`config.mk`:
```
export PLATFORM = asap7
export DESIGN_NAME = fifo_subword_read
export DESIGN_NICKNAME = d
export VERILOG_FILES = /design/src/rtl/fifo_subword_read.sv
export SDC_FILE = /design/constraint.sdc
export NUM_CORES = 1
export LEC_CHECK = 0
export BUFFER_PORTS_ARGS = -buffer_cell BUFx3_ASAP7_75t_R
export CAP_MARGIN = 30
export CORE_ASPECT_RATIO = 1.2
export CORE_MARGIN = 1
export CORE_UTILIZATION = 40
export CORNER = WC
export CTS_CLUSTER_DIAMETER = 10
export CTS_CLUSTER_SIZE = 12
export DETAILED_ROUTE_END_ITERATION = 10
export GPL_ROUTABILITY_DRIVEN = 1
export HOLD_SLACK_MARGIN = 2.0
export SLEW_MARGIN = 20
export SYNTH_ARGS = -nofsm -noshare
export SYNTH_HDL_FRONTEND = slang
export SYNTH_SLANG_ARGS = --single-unit
```
`constraint.sdc`:
```
# times in ps, capacitances in fF
create_clock -name clk -period 1550 [get_ports clk]
set_clock_uncertainty 5 [all_clocks]
set_input_delay 310 -clock clk [delete_from_list [all_inputs] [get_ports clk]]
set_output_delay 310 -clock clk [all_outputs]
set_load 0.5 [all_outputs]
```
`src/rtl/fifo_subword_read.sv`:
```
// Word-wide write, lane-granular read FIFO with first-word fallthrough.
// The oldest unread lane always appears at dataout lane 0; a read consumes 1..LANES lanes of the head word.
module fifo_subword_read #(
    parameter int LANE_WIDTH         = 4,
    parameter int LANES              = 4,
    parameter int DEPTH              = 8,
    parameter int TRIGGERALMOSTFULL  = 1,
    parameter int TRIGGERALMOSTEMPTY = 1
) (
    input  logic                           clk,
    input  logic                           reset,
    input  logic                           flush,
    input  logic                           write,
    input  logic [LANES*LANE_WIDTH-1:0]    datain,
    output logic                           full,
    output logic                           almostFull,
    input  logic                           read,
    input  logic [$clog2(LANES+1)-1:0]     readLanes,
    output logic [LANES*LANE_WIDTH-1:0]    dataout,
    output logic                           valid,
    output logic [$clog2(LANES+1)-1:0]     lanesAvail,
    output logic                           empty,
    output logic                           almostEmpty,
    output logic [$clog2(DEPTH+1)-1:0]     count
);
    localparam int WIDTH = LANES * LANE_WIDTH;
    localparam int LW    = $clog2(LANES + 1);
    localparam int CW    = $clog2(DEPTH + 1);
    localparam int PW    = $clog2(DEPTH);
    localparam int OW    = $clog2(LANES);
    localparam int SW    = $clog2(WIDTH);

    logic [WIDTH-1:0] mem_q [DEPTH];
    logic [PW-1:0]    wr_ptr_q, wr_ptr_d;
    logic [PW-1:0]    rd_ptr_q, rd_ptr_d;
    logic [OW-1:0]    offset_q, offset_d;
    logic [CW-1:0]    count_q, count_d;

    logic             wr_acc;
    logic             rd_act;
    logic             pop;
    logic [LW-1:0]    avail;
    logic [LW-1:0]    take;
    logic [SW-1:0]    shamt;
    logic [WIDTH-1:0] head;

    // Status is derived only from registered count/offset, never from this cycle's read.
    assign valid       = (count_q != '0);
    assign empty       = !valid;
    assign full        = (count_q == CW'(DEPTH));
    assign almostFull  = int'(count_q) >= (DEPTH - TRIGGERALMOSTFULL);
    assign almostEmpty = int'(count_q) <= TRIGGERALMOSTEMPTY;
    assign count       = count_q;
    assign avail       = valid ? (LW'(LANES) - LW'(offset_q)) : '0;
    assign lanesAvail  = avail;

    assign head    = mem_q[rd_ptr_q];
    assign shamt   = SW'(offset_q) * SW'(LANE_WIDTH);
    assign dataout = valid ? (head >> shamt) : '0;

    always_comb begin
        wr_acc   = write && !full;
        rd_act   = read && valid && (readLanes != '0);
        take     = (readLanes > avail) ? avail : readLanes;
        pop      = rd_act && (take == avail);
        wr_ptr_d = wr_ptr_q;
        rd_ptr_d = rd_ptr_q;
        offset_d = offset_q;
        count_d  = count_q;
        if (flush) begin
            wr_ptr_d = '0;
            rd_ptr_d = '0;
            offset_d = '0;
            count_d  = '0;
        end else begin
            if (wr_acc)
                wr_ptr_d = wr_ptr_q + 1'b1;
            // A partial read stays inside the head word; only a full drain advances rd_ptr.
            if (pop) begin
                rd_ptr_d = rd_ptr_q + 1'b1;
                offset_d = '0;
            end else if (rd_act) begin
                offset_d = offset_q + OW'(take);
            end
            count_d = count_q + CW'(wr_acc) - CW'(pop);
        end
    end

    always_ff @(posedge clk or negedge reset) begin
        if (!reset) begin
            wr_ptr_q <= '0;
            rd_ptr_q <= '0;
            offset_q <= '0;
            count_q  <= '0;
        end else begin
            wr_ptr_q <= wr_ptr_d;
            rd_ptr_q <= rd_ptr_d;
            offset_q <= offset_d;
            count_q  <= count_d;
        end
    end

    // Storage needs no reset: dataout is masked while the FIFO is empty.
    always_ff @(posedge clk) begin
        if (wr_acc && !flush)
            mem_q[wr_ptr_q] <= datain;
    end

endmodule
```
==> results of run 1 <==
## layout by cell type (no fill, tap or decap), types with 3 or more instances in the layout
cell,Yosys,final
AO21x1,130,130
NOR2x1,128,128
DFFHQNx1,128,128
INVx1,80,80
NAND2x1,78,78
OA211x2,63,63
BUFx3,19,52
OA21x2,30,30
BUFx10,0,25
AND2x2,22,22
OR3x1,18,18
AND3x1,16,16
DFFASRHQNx1,12,12
TIEHIx1,1,12
INVx3,0,9
BUFx2,24,8
OR4x1,7,7
AO32x1,6,6
AND3x2,5,5
BUFx6f,5,5
OAI21x1,4,4
INVx2,3,3
AOI21x1,3,3
XOR2x2,3,3
XNOR2x2,3,3
## worst reg2reg max path, stage by stage, from the launching register on
cell and delay, ps:
DFFASRHQNx1 147, INVx2 63, OA211x2 75, OAI21x1 57, XOR2x2 62, OR2x2 40, FAx1 36, XNOR2x2 64
XNOR2x2 43, AND2x2 28
## power breakdown
part	internal [mW]	switching, mW	leakage (nW)
Sequential	0.131	0.0208	437
Combinational	0.0977	0.0692	890
Clock	0.0515	0.0331	107
## cell type report
class                   count  area [um2]  area share
multi-input cells         533        50.9       0.447
flip-flops and latches    140        41.9       0.368
repair buffers             73        7.70      0.0677
clock buffers              23        4.71      0.0414
well taps                 128        3.73      0.0328
inverters                  83        3.67      0.0323
clock inverters             9       0.656     0.00577
tie cells                  12       0.525     0.00461
## logic make-up (layout without fill, tap and decap cells)
logic type	after synthesis	in the layout	synth area share
xor gates and xnor gates	8	8	0.0129
other	1	12	0.000432
and+or+nand+nor	281	281	0.246
AOI/OAI and AO/OA	243	243	0.241
adders and majority gates	1	1	0.00201
buffers and inverters	136	188	0.0843
DFF	140	140	0.413
## worst max-delay path by stage
stage / endpoint / slack (ps) / cells after the start / startpoint
global placement: dataout[3] / 604 / 8 / rd_ptr_q[0]$_DFFE_PN0P_
finish: dataout[3] / 455 / 8 / rd_ptr_q[0]$_DFFE_PN0P_
global route: dataout[3] / 428 / 8 / rd_ptr_q[0]$_DFFE_PN0P_
floorplan: count[2]$_DFF_PN0_ / 825 / 9 / readLanes[0]
detailed placement: dataout[3] / 596 / 8 / rd_ptr_q[0]$_DFFE_PN0P_
CTS: dataout[3] / 457 / 8 / rd_ptr_q[0]$_DFFE_PN0P_
## sequential cells by signal, indices dropped and copies added (netlist names)
signal	count
mem_q	128
count	4
rd_ptr_q	3
wr_ptr_q	3
offset_q	2
## per-layer routing
| metal | wire length [um] | GRT usage | vias to the layer above | share of wire |
|---|---|---|---|---|
| M7 | 0 | 0 | - | 0 |
| M5 | 40 | 0.0216 | 0 | 0.020 |
| M1 | - | - | 2772 | - |
| M4 | 112 | 0.0184 | 34 | 0.056 |
| M2 | 896 | 0.185 | 3666 | 0.45 |
| M6 | 0 | 0 | 0 | 0 |
| M3 | 951 | 0.149 | 218 | 0.48 |
==> run summary, run 1 <==
status - completed
most used flip-flop cell after synthesis - DFFHQNx1
diode count - 0
Post-CTS Hold Buffers - 0
Setup TNS - 0 ps
Die ar. - 321 um2
Nets - 885
post-DR vias/cell - 6.68
pre-CTS setup slack - 596 ps
PwrDens - 3560 mW/mm2
Post-CTS Resized - 0
share of cells above drive strength 1 - 0.278
Cell Area, Placed - 107 um2
worst hold path startpoint - mem_q[7][4]$_DFFE_PP_
largest cells by area after synthesis - DFFHQNx1 37%, AO21x1 11%, NOR2x1 11%
DP HPWL - 1.32 mm
R2R Setup Slk - 900 ps
finished layout cell area - 114 um2
Placeable Area - 250 um2
CTS max path bufs - 2
FP Rows - 64
synthesized instance count - 810
sequential area share after synthesis - 0.413
hold slack - 92.8 ps
crit path DAT - 780 ps
Crit. End Element - output pin
Layout Cells excl Fill - 1001
DRT Pass-1 Iters - 3
Hold Crit Class - flip-flop to flip-flop
CTS buffer count - 17
Mapped Area - 101 um2
largest net degree at the start of global routing - 85
LEAKAGE - 1430 nW
hold endpoint - mem_q[7][4]$_DFFE_PP_
crit path time final - 1095 ps
placed insts - 959
async set or reset register ratio after synthesis - 0.0857
DR vias - 6690
RSZ-0062 raised after global routing - false
Commonest cells post-synth - 130 x AO21x1, 128 x DFFHQNx1, 128 x NOR2x1
I/O pin count - 52
CTS root buf - BUFx4
Clock Pin Slew Worst Setup and Hold Paths - 23 ps
R2R depth - 9
TritonCTS clock tree - built
initial core utilization - 0.405
CP startpoint kind - flip-flop
global route overflow - 0
fmax - 0.914 GHz
Buffers on Ports - 51
R2R Path Start - offset_q[0]$_DFFE_PN0P_
WHS Path Cells - 2
Num Clock Sinks - 140
overall global routing resource usage - 0.0767
Max Slew Vio Count - 0
Crit Path Class - flip-flop to output pin
wire per inst - 2.00 um
Worst Path Max Fanout - 84
cell family with most CP delay - buffers and inverters
final core occ - 0.455
vias in the first global route - 6013
CP dominant cell by count - BUFx3
# Post-CTS Setup Buffers - 0
H-Tree Depth - 4
post-synth top area share - 0.368
GPL Wtd Cong - 0.551
Antenna Nets Post-Route - 0
global-route wire length before repair - 3.14 mm
RR Endpoint - count[2]$_DFF_PN0_
Design Power - 0.405 mW
Tcrit/Tclk final - 0.706
#FFs+latches synth - 140
Slowest-stage cell, CP - BUFx5
drc violations - 0
Hold Fails Final Rpt - 0
Critical Path RT - 1235 ps
Ys Warns - 1
peak per-stage delay on the critical path - 150 ps
largest area contributor in the netlist - DFFHQNx1
synthesis-to-finish area growth - 12.2%
number of library cell types mapped by synthesis - 38
drt total wl - 2.00 mm
Max-slew headroom - 0.254
die height - 19.4 um
fin worst setup slack - 455 ps
Clock Latency Late Sink - 124 ps
final setup fails - 0
Die Wd - 16.5 um
total of max-cap violations - 0
Synth Area per Inst - 0.125 um2
Fillers - 1324
CP bufs+invs - 3
count leader, synth - AO21x1
DRT iter0 DRCs - 157
worst-margin pin slew - 239 ps
crit-path cells - BUFx3 > BUFx5 > NAND2x1 > OA211x2 > OR4x1 > AO32x1 > AO21x1 > BUFx3
largest vdd supply drop - 1.24 mV
(Power assumes the default switching activity.)
==> run 2, diff against run 1 <==
- ABC_AREA: default -> 1
- clock period: 1550 -> 930 ps (I/O delays scaled with it)
==> run 2 against run 1 <==
Setup slack worse by 370 ps. Critical path type unchanged. Combinational power is 76% higher. Utilization is 0.35 points lower.
==> run summary, run 2 <==
synthesized instance count - 816
largest area contributor in the netlist - DFFHQNx1
Setup TNS - 0 ps
Switching Fraction - 0.330
die height - 19.6 um
overall global routing resource usage - 0.0788
Post-CTS Hold Buffers - 0
CTS max path bufs - 2
crit path launch - rd_ptr_q[0]$_DFFE_PN0P_
#FFs+latches synth - 140
Hold Fails Final Rpt - 0
worst-margin pin slew - 236 ps
leading cell type in the layout, fill and taps excluded - AO21x1
R2R depth - 10
R2R Setup Slk - 259 ps
peak per-stage delay on the critical path - 105 ps
fmax - 1.19 GHz
Max Slew Vio Count - 0
combinational power share - 0.449
Worst Path Max Fanout - 38
total of max-cap violations - 0
most frequent cells in the layout - 219 x AO21x1, 128 x DFFHQNx1, 89 x NAND2x1
Commonest cells post-synth - 219 x AO21x1, 128 x DFFHQNx1, 89 x NAND2x1
Crit Path Class - flip-flop to output pin
Ys Warns - 1
clock network power share - 0.204
vias in the first global route - 6349
CTS root buf - BUFx4
post-DR vias/cell - 6.94
Max-slew headroom - 0.261
most used flip-flop cell after synthesis - DFFHQNx1
wire per inst - 2.11 um
Fillers - 1308
global route overflow - 0
RSZ-0062 raised after global routing - false
Biggest register - mem_q
number of library cell types mapped by synthesis - 32
Num Clock Sinks - 140
FP Rows - 64
GPL Wtd Cong - 0.541
Buffers on Ports - 51
I/O pin count - 52
H-Tree Depth - 4
Die ar. - 326 um2
Largest register FFs - 128
# Post-CTS Setup Buffers - 0
CP bufs+invs - 3
Reg area - 41.9 um2
Placeable Area - 252 um2
Nets - 882
multi-input combinational cell area - 55.0 um2
Die Wd - 16.6 um
crit path time final - 843 ps
status - completed
Clock Latency Late Sink - 123 ps
count leader, synth - AO21x1
DRT iter0 DRCs - 153
largest cells by area after synthesis - DFFHQNx1 36%, AO21x1 19%, OA21x2 7.9%
drt total wl - 2.11 mm
largest net degree at the start of global routing - 67
share of cells above drive strength 1 - 0.255
post-synth top area share - 0.363
initial core utilization - 0.409
Antenna Nets Post-Route - 0
Psw - 0.217 mW
crit-path cells - INVx3 > BUFx6f > AO21x1 > AOI21x1 > OR3x1 > OA211x2 > AO21x1 > NAND2x1 > AOI21x1 > BUFx3
DR vias - 6916
global-route wire length before repair - 3.28 mm
Tcrit/Tclk final - 0.906
Critical Path RT - 739 ps
fin worst setup slack - 87.5 ps
R2R Path Start - count[2]$_DFF_PN0_
Clock Pin Slew Worst Setup and Hold Paths - 22 ps
Reg power frac - 0.347
Slowest-stage cell, CP - DFFASRHQNx1
diode count - 0
cell family with most CP delay - buffers and inverters
Design Power - 0.658 mW
internal power - 0.439 mW
CTS buffer count - 17
async set or reset register ratio after synthesis - 0.0857
synthesis-to-finish area growth - 10.5%
Mapped Area - 103 um2
DP HPWL - 1.39 mm
TritonCTS clock tree - built
LEAKAGE - 1410 nW
final setup fails - 0
Synth Area per Inst - 0.126 um2
PwrDens - 5780 mW/mm2
sequential area share after synthesis - 0.407
RR Endpoint - mem_q[3][4]$_DFFE_PP_
DRT Pass-1 Iters - 4
Post-CTS Resized - 0
CP startpoint kind - flip-flop
drc violations - 0
Hold Crit Class - input pin to async pin
crit path DAT - 652 ps
pre-CTS setup slack - 224 ps
final core occ - 0.451
Crit. End Element - output pin
largest vdd supply drop - 1.94 mV
[run 2: cell types whose count changed in the layout (fill, tap and decap cells not counted), sizes merged, moves of 6 or more]
| cell | previous run | this run |
|---|---|---|
| AOI21 | 3 | 21 |
| NOR2 | 128 | 85 |
| AO21 | 131 | 219 |
| OR4 | 7 | 0 |
| OAI21 | 4 | 10 |
| OA21 | 30 | 80 |
| NAND2 | 78 | 91 |
| INV | 92 | 46 |
| BUF | 96 | 88 |
| OA211 | 63 | 3 |
| OR3 | 18 | 9 |
[run 2: worst reg2reg max path: cells and delay by family, from the launching register on]
| kind | cells | stage delay [ps] |
|---|---|---|
| buf+inv | 3 | 171 |
| compound gates | 2 | 83 |
| simple gates | 5 | 267 |
| flops | 1 | 136 |
[run 2: power by group through the flow]
stage | clock network, mW | logic (mW) | registers (mW)
2_1_floorplan | 0 | 0.242 | 0.226
3_3_place_gp | 0 | 0.296 | 0.233
3_5_place_dp | 0 | 0.297 | 0.233
4_1_cts | 0.135 | 0.298 | 0.228
5_1_grt | 0.140 | 0.312 | 0.230
6_report | 0.134 | 0.296 | 0.228
[run 2: logic make-up (layout without fill, tap and decap cells)]
kind of cell               after synthesis  count (layout)  synth area share
and+or+nand+nor                        237             237             0.211
DFF                                    140             140             0.407
other                                    1              12          0.000425
adders and majority gates                1               1           0.00198
buffers and inverters                   92             134            0.0584
AOI/OAI and AO/OA                      340             340             0.313
xor gates and xnor gates                 5               5           0.00779
[run 2: stage by stage]
step	instances	instance area (um2)	hold slack, ps
finish	997	114	53.7
CTS	997	114	49.1
global route	997	114	45.3
global placement	966	109	91.2
detailed placement	966	109	91.7
floorplan	827	103	89.0
[run 2: how the worst max path moves through the flow]
| stage | to | slack, ps | depth (start not counted) |
|---|---|---|---|
| 3_5_place_dp | dataout[3] | 224 | 10 |
| 3_3_place_gp | dataout[3] | 226 | 10 |
| 5_1_grt | dataout[2] | 61 | 10 |
| 4_1_cts | dataout[3] | 86 | 10 |
| 2_1_floorplan | dataout[2] | 294 | 10 |
| 6_report | dataout[2] | 87 | 10 |
[run 2: final cells by class]
class / count / area share
Sequential cell: 140 / 0.368
Clock inverter: 9 / 0.00628
Tie cell: 12 / 0.00462
Clock buffer: 22 / 0.0380
Timing Repair Buffer: 66 / 0.0514
Inverter: 37 / 0.0150
Multi-Input combinational cell: 583 / 0.484
Tap cell: 128 / 0.0328
[run 2: layer usage]
metal / part of all wire / routed length [um] / track usage
M3: 0.50 / 1040 / 0.163
M4: 0.063 / 132 / 0.0194
M7: 0 / 0 / 0
M2: 0.42 / 892 / 0.180
M5: 0.018 / 37 / 0.0201
M6: 0 / 0 / 0
==> run 3, diff against run 2 <==
==> constraint.sdc (replaced) <==
# times in ps, capacitances in fF
create_clock -name clk -period 930 [get_ports clk]
set_clock_uncertainty 5 [all_clocks]
set_input_delay 46.5 -clock clk [delete_from_list [all_inputs] [get_ports clk]]
set_output_delay 46.5 -clock clk [all_outputs]
set_load 0.5 [all_outputs]
==> run 3 against run 2 <==
Sequential share of layout area shrank 1.3 points. Hold slack lost 47 ps. Register-to-register slack lost 18 ps. First-iteration DRC count shrank 23%. Largest cell class unchanged. Critical path type unchanged. Routed wire length grew 0.57%. Utilization grew 1.6 points. Global-route usage grew 0.11 points.
==> run summary, run 3 (synthesis gave the netlist of run 2 again) <==
Crit. End Element - output pin
Worst Path Max Fanout - 50
R2R Path Start - offset_q[0]$_DFFE_PN0P_
global route overflow - 0
CTS buffer count - 17
RSZ-0062 raised after global routing - false
cell family with most CP delay - buffers and inverters
Worst Setup EP - dataout[3]
Crit. path cell count - 10
hold slack - 6.86 ps
vias in the first global route - 6500
CTS max path bufs - 2
diode count - 0
crit path DAT - 712 ps
Psw - 0.222 mW
largest net degree at the start of global routing - 67
DRT iter0 DRCs - 118
R2R depth - 12
Nets - 920
RR Endpoint - count[2]$_DFF_PN0_
die height - 19.6 um
DR vias - 7142
PwrDens - 5860 mW/mm2
Num Clock Sinks - 140
worst-margin pin slew - 234 ps
Reg area - 41.9 um2
Switching Fraction - 0.321
combinational power share - 0.431
Critical Path RT - 879 ps
overall global routing resource usage - 0.0799
FP Rows - 64
wire per inst - 2.05 um
Die ar. - 326 um2
drt total wl - 2.12 mm
Antenna Nets Post-Route - 0
status - completed
drc violations - 0
CP dominant cell by count - AO21x1
fmax - 1.31 GHz
Hold Crit Class - input pin to async pin
H-Tree Depth - 4
Placeable Area - 252 um2
global-route wire length before repair - 3.34 mm
largest vdd supply drop - 2.12 mV
share of cells above drive strength 1 - 0.287
Buffers on Ports - 51
final setup fails - 0
peak per-stage delay on the critical path - 105 ps
synthesis-to-finish area growth - 14.5%
DP HPWL - 1.39 mm
# Post-CTS Setup Buffers - 0
Biggest register - mem_q
Largest register FFs - 128
DRT Pass-1 Iters - 4
CP bufs+invs - 3
Post-CTS Hold Buffers - 40
R2R Setup Slk - 241 ps
Clock Pin Slew Worst Setup and Hold Paths - 24 ps
total of max-cap violations - 0
Hold Fails Final Rpt - 0
Crit Path Class - flip-flop to output pin
Slowest-stage cell, CP - BUFx2
crit path time final - 764 ps
Post-CTS Resized - 0
Max Slew Vio Count - 0
initial core utilization - 0.409
post-DR vias/cell - 6.89
clock network power share - 0.238
CP startpoint kind - flip-flop
leading cell type in the layout, fill and taps excluded - AO21x1
crit-path cells - INVx3 > BUFx2 > AO21x1 > AO21x1 > AOI21x1 > AO21x1 > AO21x1 > NAND2x1 > AOI21x1 > BUFx3
TritonCTS clock tree - built
LEAKAGE - 1470 nW
GPL Wtd Cong - 0.569
most frequent cells in the layout - 219 x AO21x1, 128 x DFFHQNx1, 89 x NAND2x1
multi-input combinational cell area - 55.0 um2
I/O pin count - 52
Fillers - 1343
Setup TNS - 0 ps
Max-slew headroom - 0.269
internal power - 0.467 mW
Tcrit/Tclk final - 0.821
Clock Latency Late Sink - 125 ps
crit path launch - rd_ptr_q[0]$_DFFE_PN0P_
Die Wd - 16.6 um
CTS root buf - BUFx4
Reg power frac - 0.331
run 3: stage by stage:
| stage | utilization | power [mW] | cells | area (um2) | setup slack [ps] |
|---|---|---|---|---|---|
| after floorplan | - | 0.468 | 827 | 103 | 341 |
| after global placement | 0.430 | 0.529 | 963 | 108 | 255 |
| after detailed placement | 0.430 | 0.529 | 963 | 108 | 248 |
| after CTS | 0.467 | 0.694 | 1035 | 118 | 170 |
| after global routing | 0.468 | 0.716 | 1036 | 118 | 131 |
| final | 0.468 | 0.691 | 1036 | 118 | 166 |
run 3: power groups by stage:
stage | clock (mW) | combinational, mW | sequential, mW
finish | 0.164 | 0.298 | 0.229
global placement | 0 | 0.295 | 0.234
CTS | 0.166 | 0.299 | 0.229
floorplan | 0 | 0.242 | 0.226
global route | 0.171 | 0.314 | 0.231
detailed placement | 0 | 0.296 | 0.233
run 3: how the worst min path moves through the flow:
stage / to / slack (ps) / depth (start not counted)
2_1_floorplan: count[0]$_DFF_PN0_ / 13 / 0
3_3_place_gp: count[3]$_DFF_PN0_ / 44 / 1
3_5_place_dp: count[3]$_DFF_PN0_ / 45 / 1
4_1_cts: offset_q[1]$_DFFE_PN0P_ / 2 / 6
5_1_grt: count[3]$_DFF_PN0_ / 3 / 5
6_report: count[3]$_DFF_PN0_ / 7 / 5
run 3: metal layers:
metal,wire length (um),vias up,global-route usage
M7,0,-,0
M6,0,0,0
M5,38,0,0.0189
M4,118,28,0.0180
M3,1050,261,0.164
M2,909,3956,0.187
M1,-,2897,-
run 3: worst reg2reg max path, stage delays in order (launching register included):
cell and delay (ps):
DFFASRHQNx1 181, AND2x2 78, OAI21x1 36, NAND2x1 40, AND2x4 39, INVx2 11, OAI21x1 50, NOR3x2 49
OAI21x1 35, FAx1 42, NAND2x1 30, AND2x2 33, OA21x2 31
run 3: final cells by class:
class,count,share of cell area
tie cells,12,0.00445
well taps,128,0.0317
multi-input cells,583,0.467
clock inverters,7,0.00730
flip-flops and latches,140,0.355
repair buffers,104,0.0716
inverters,37,0.0145
clock buffers,25,0.0485
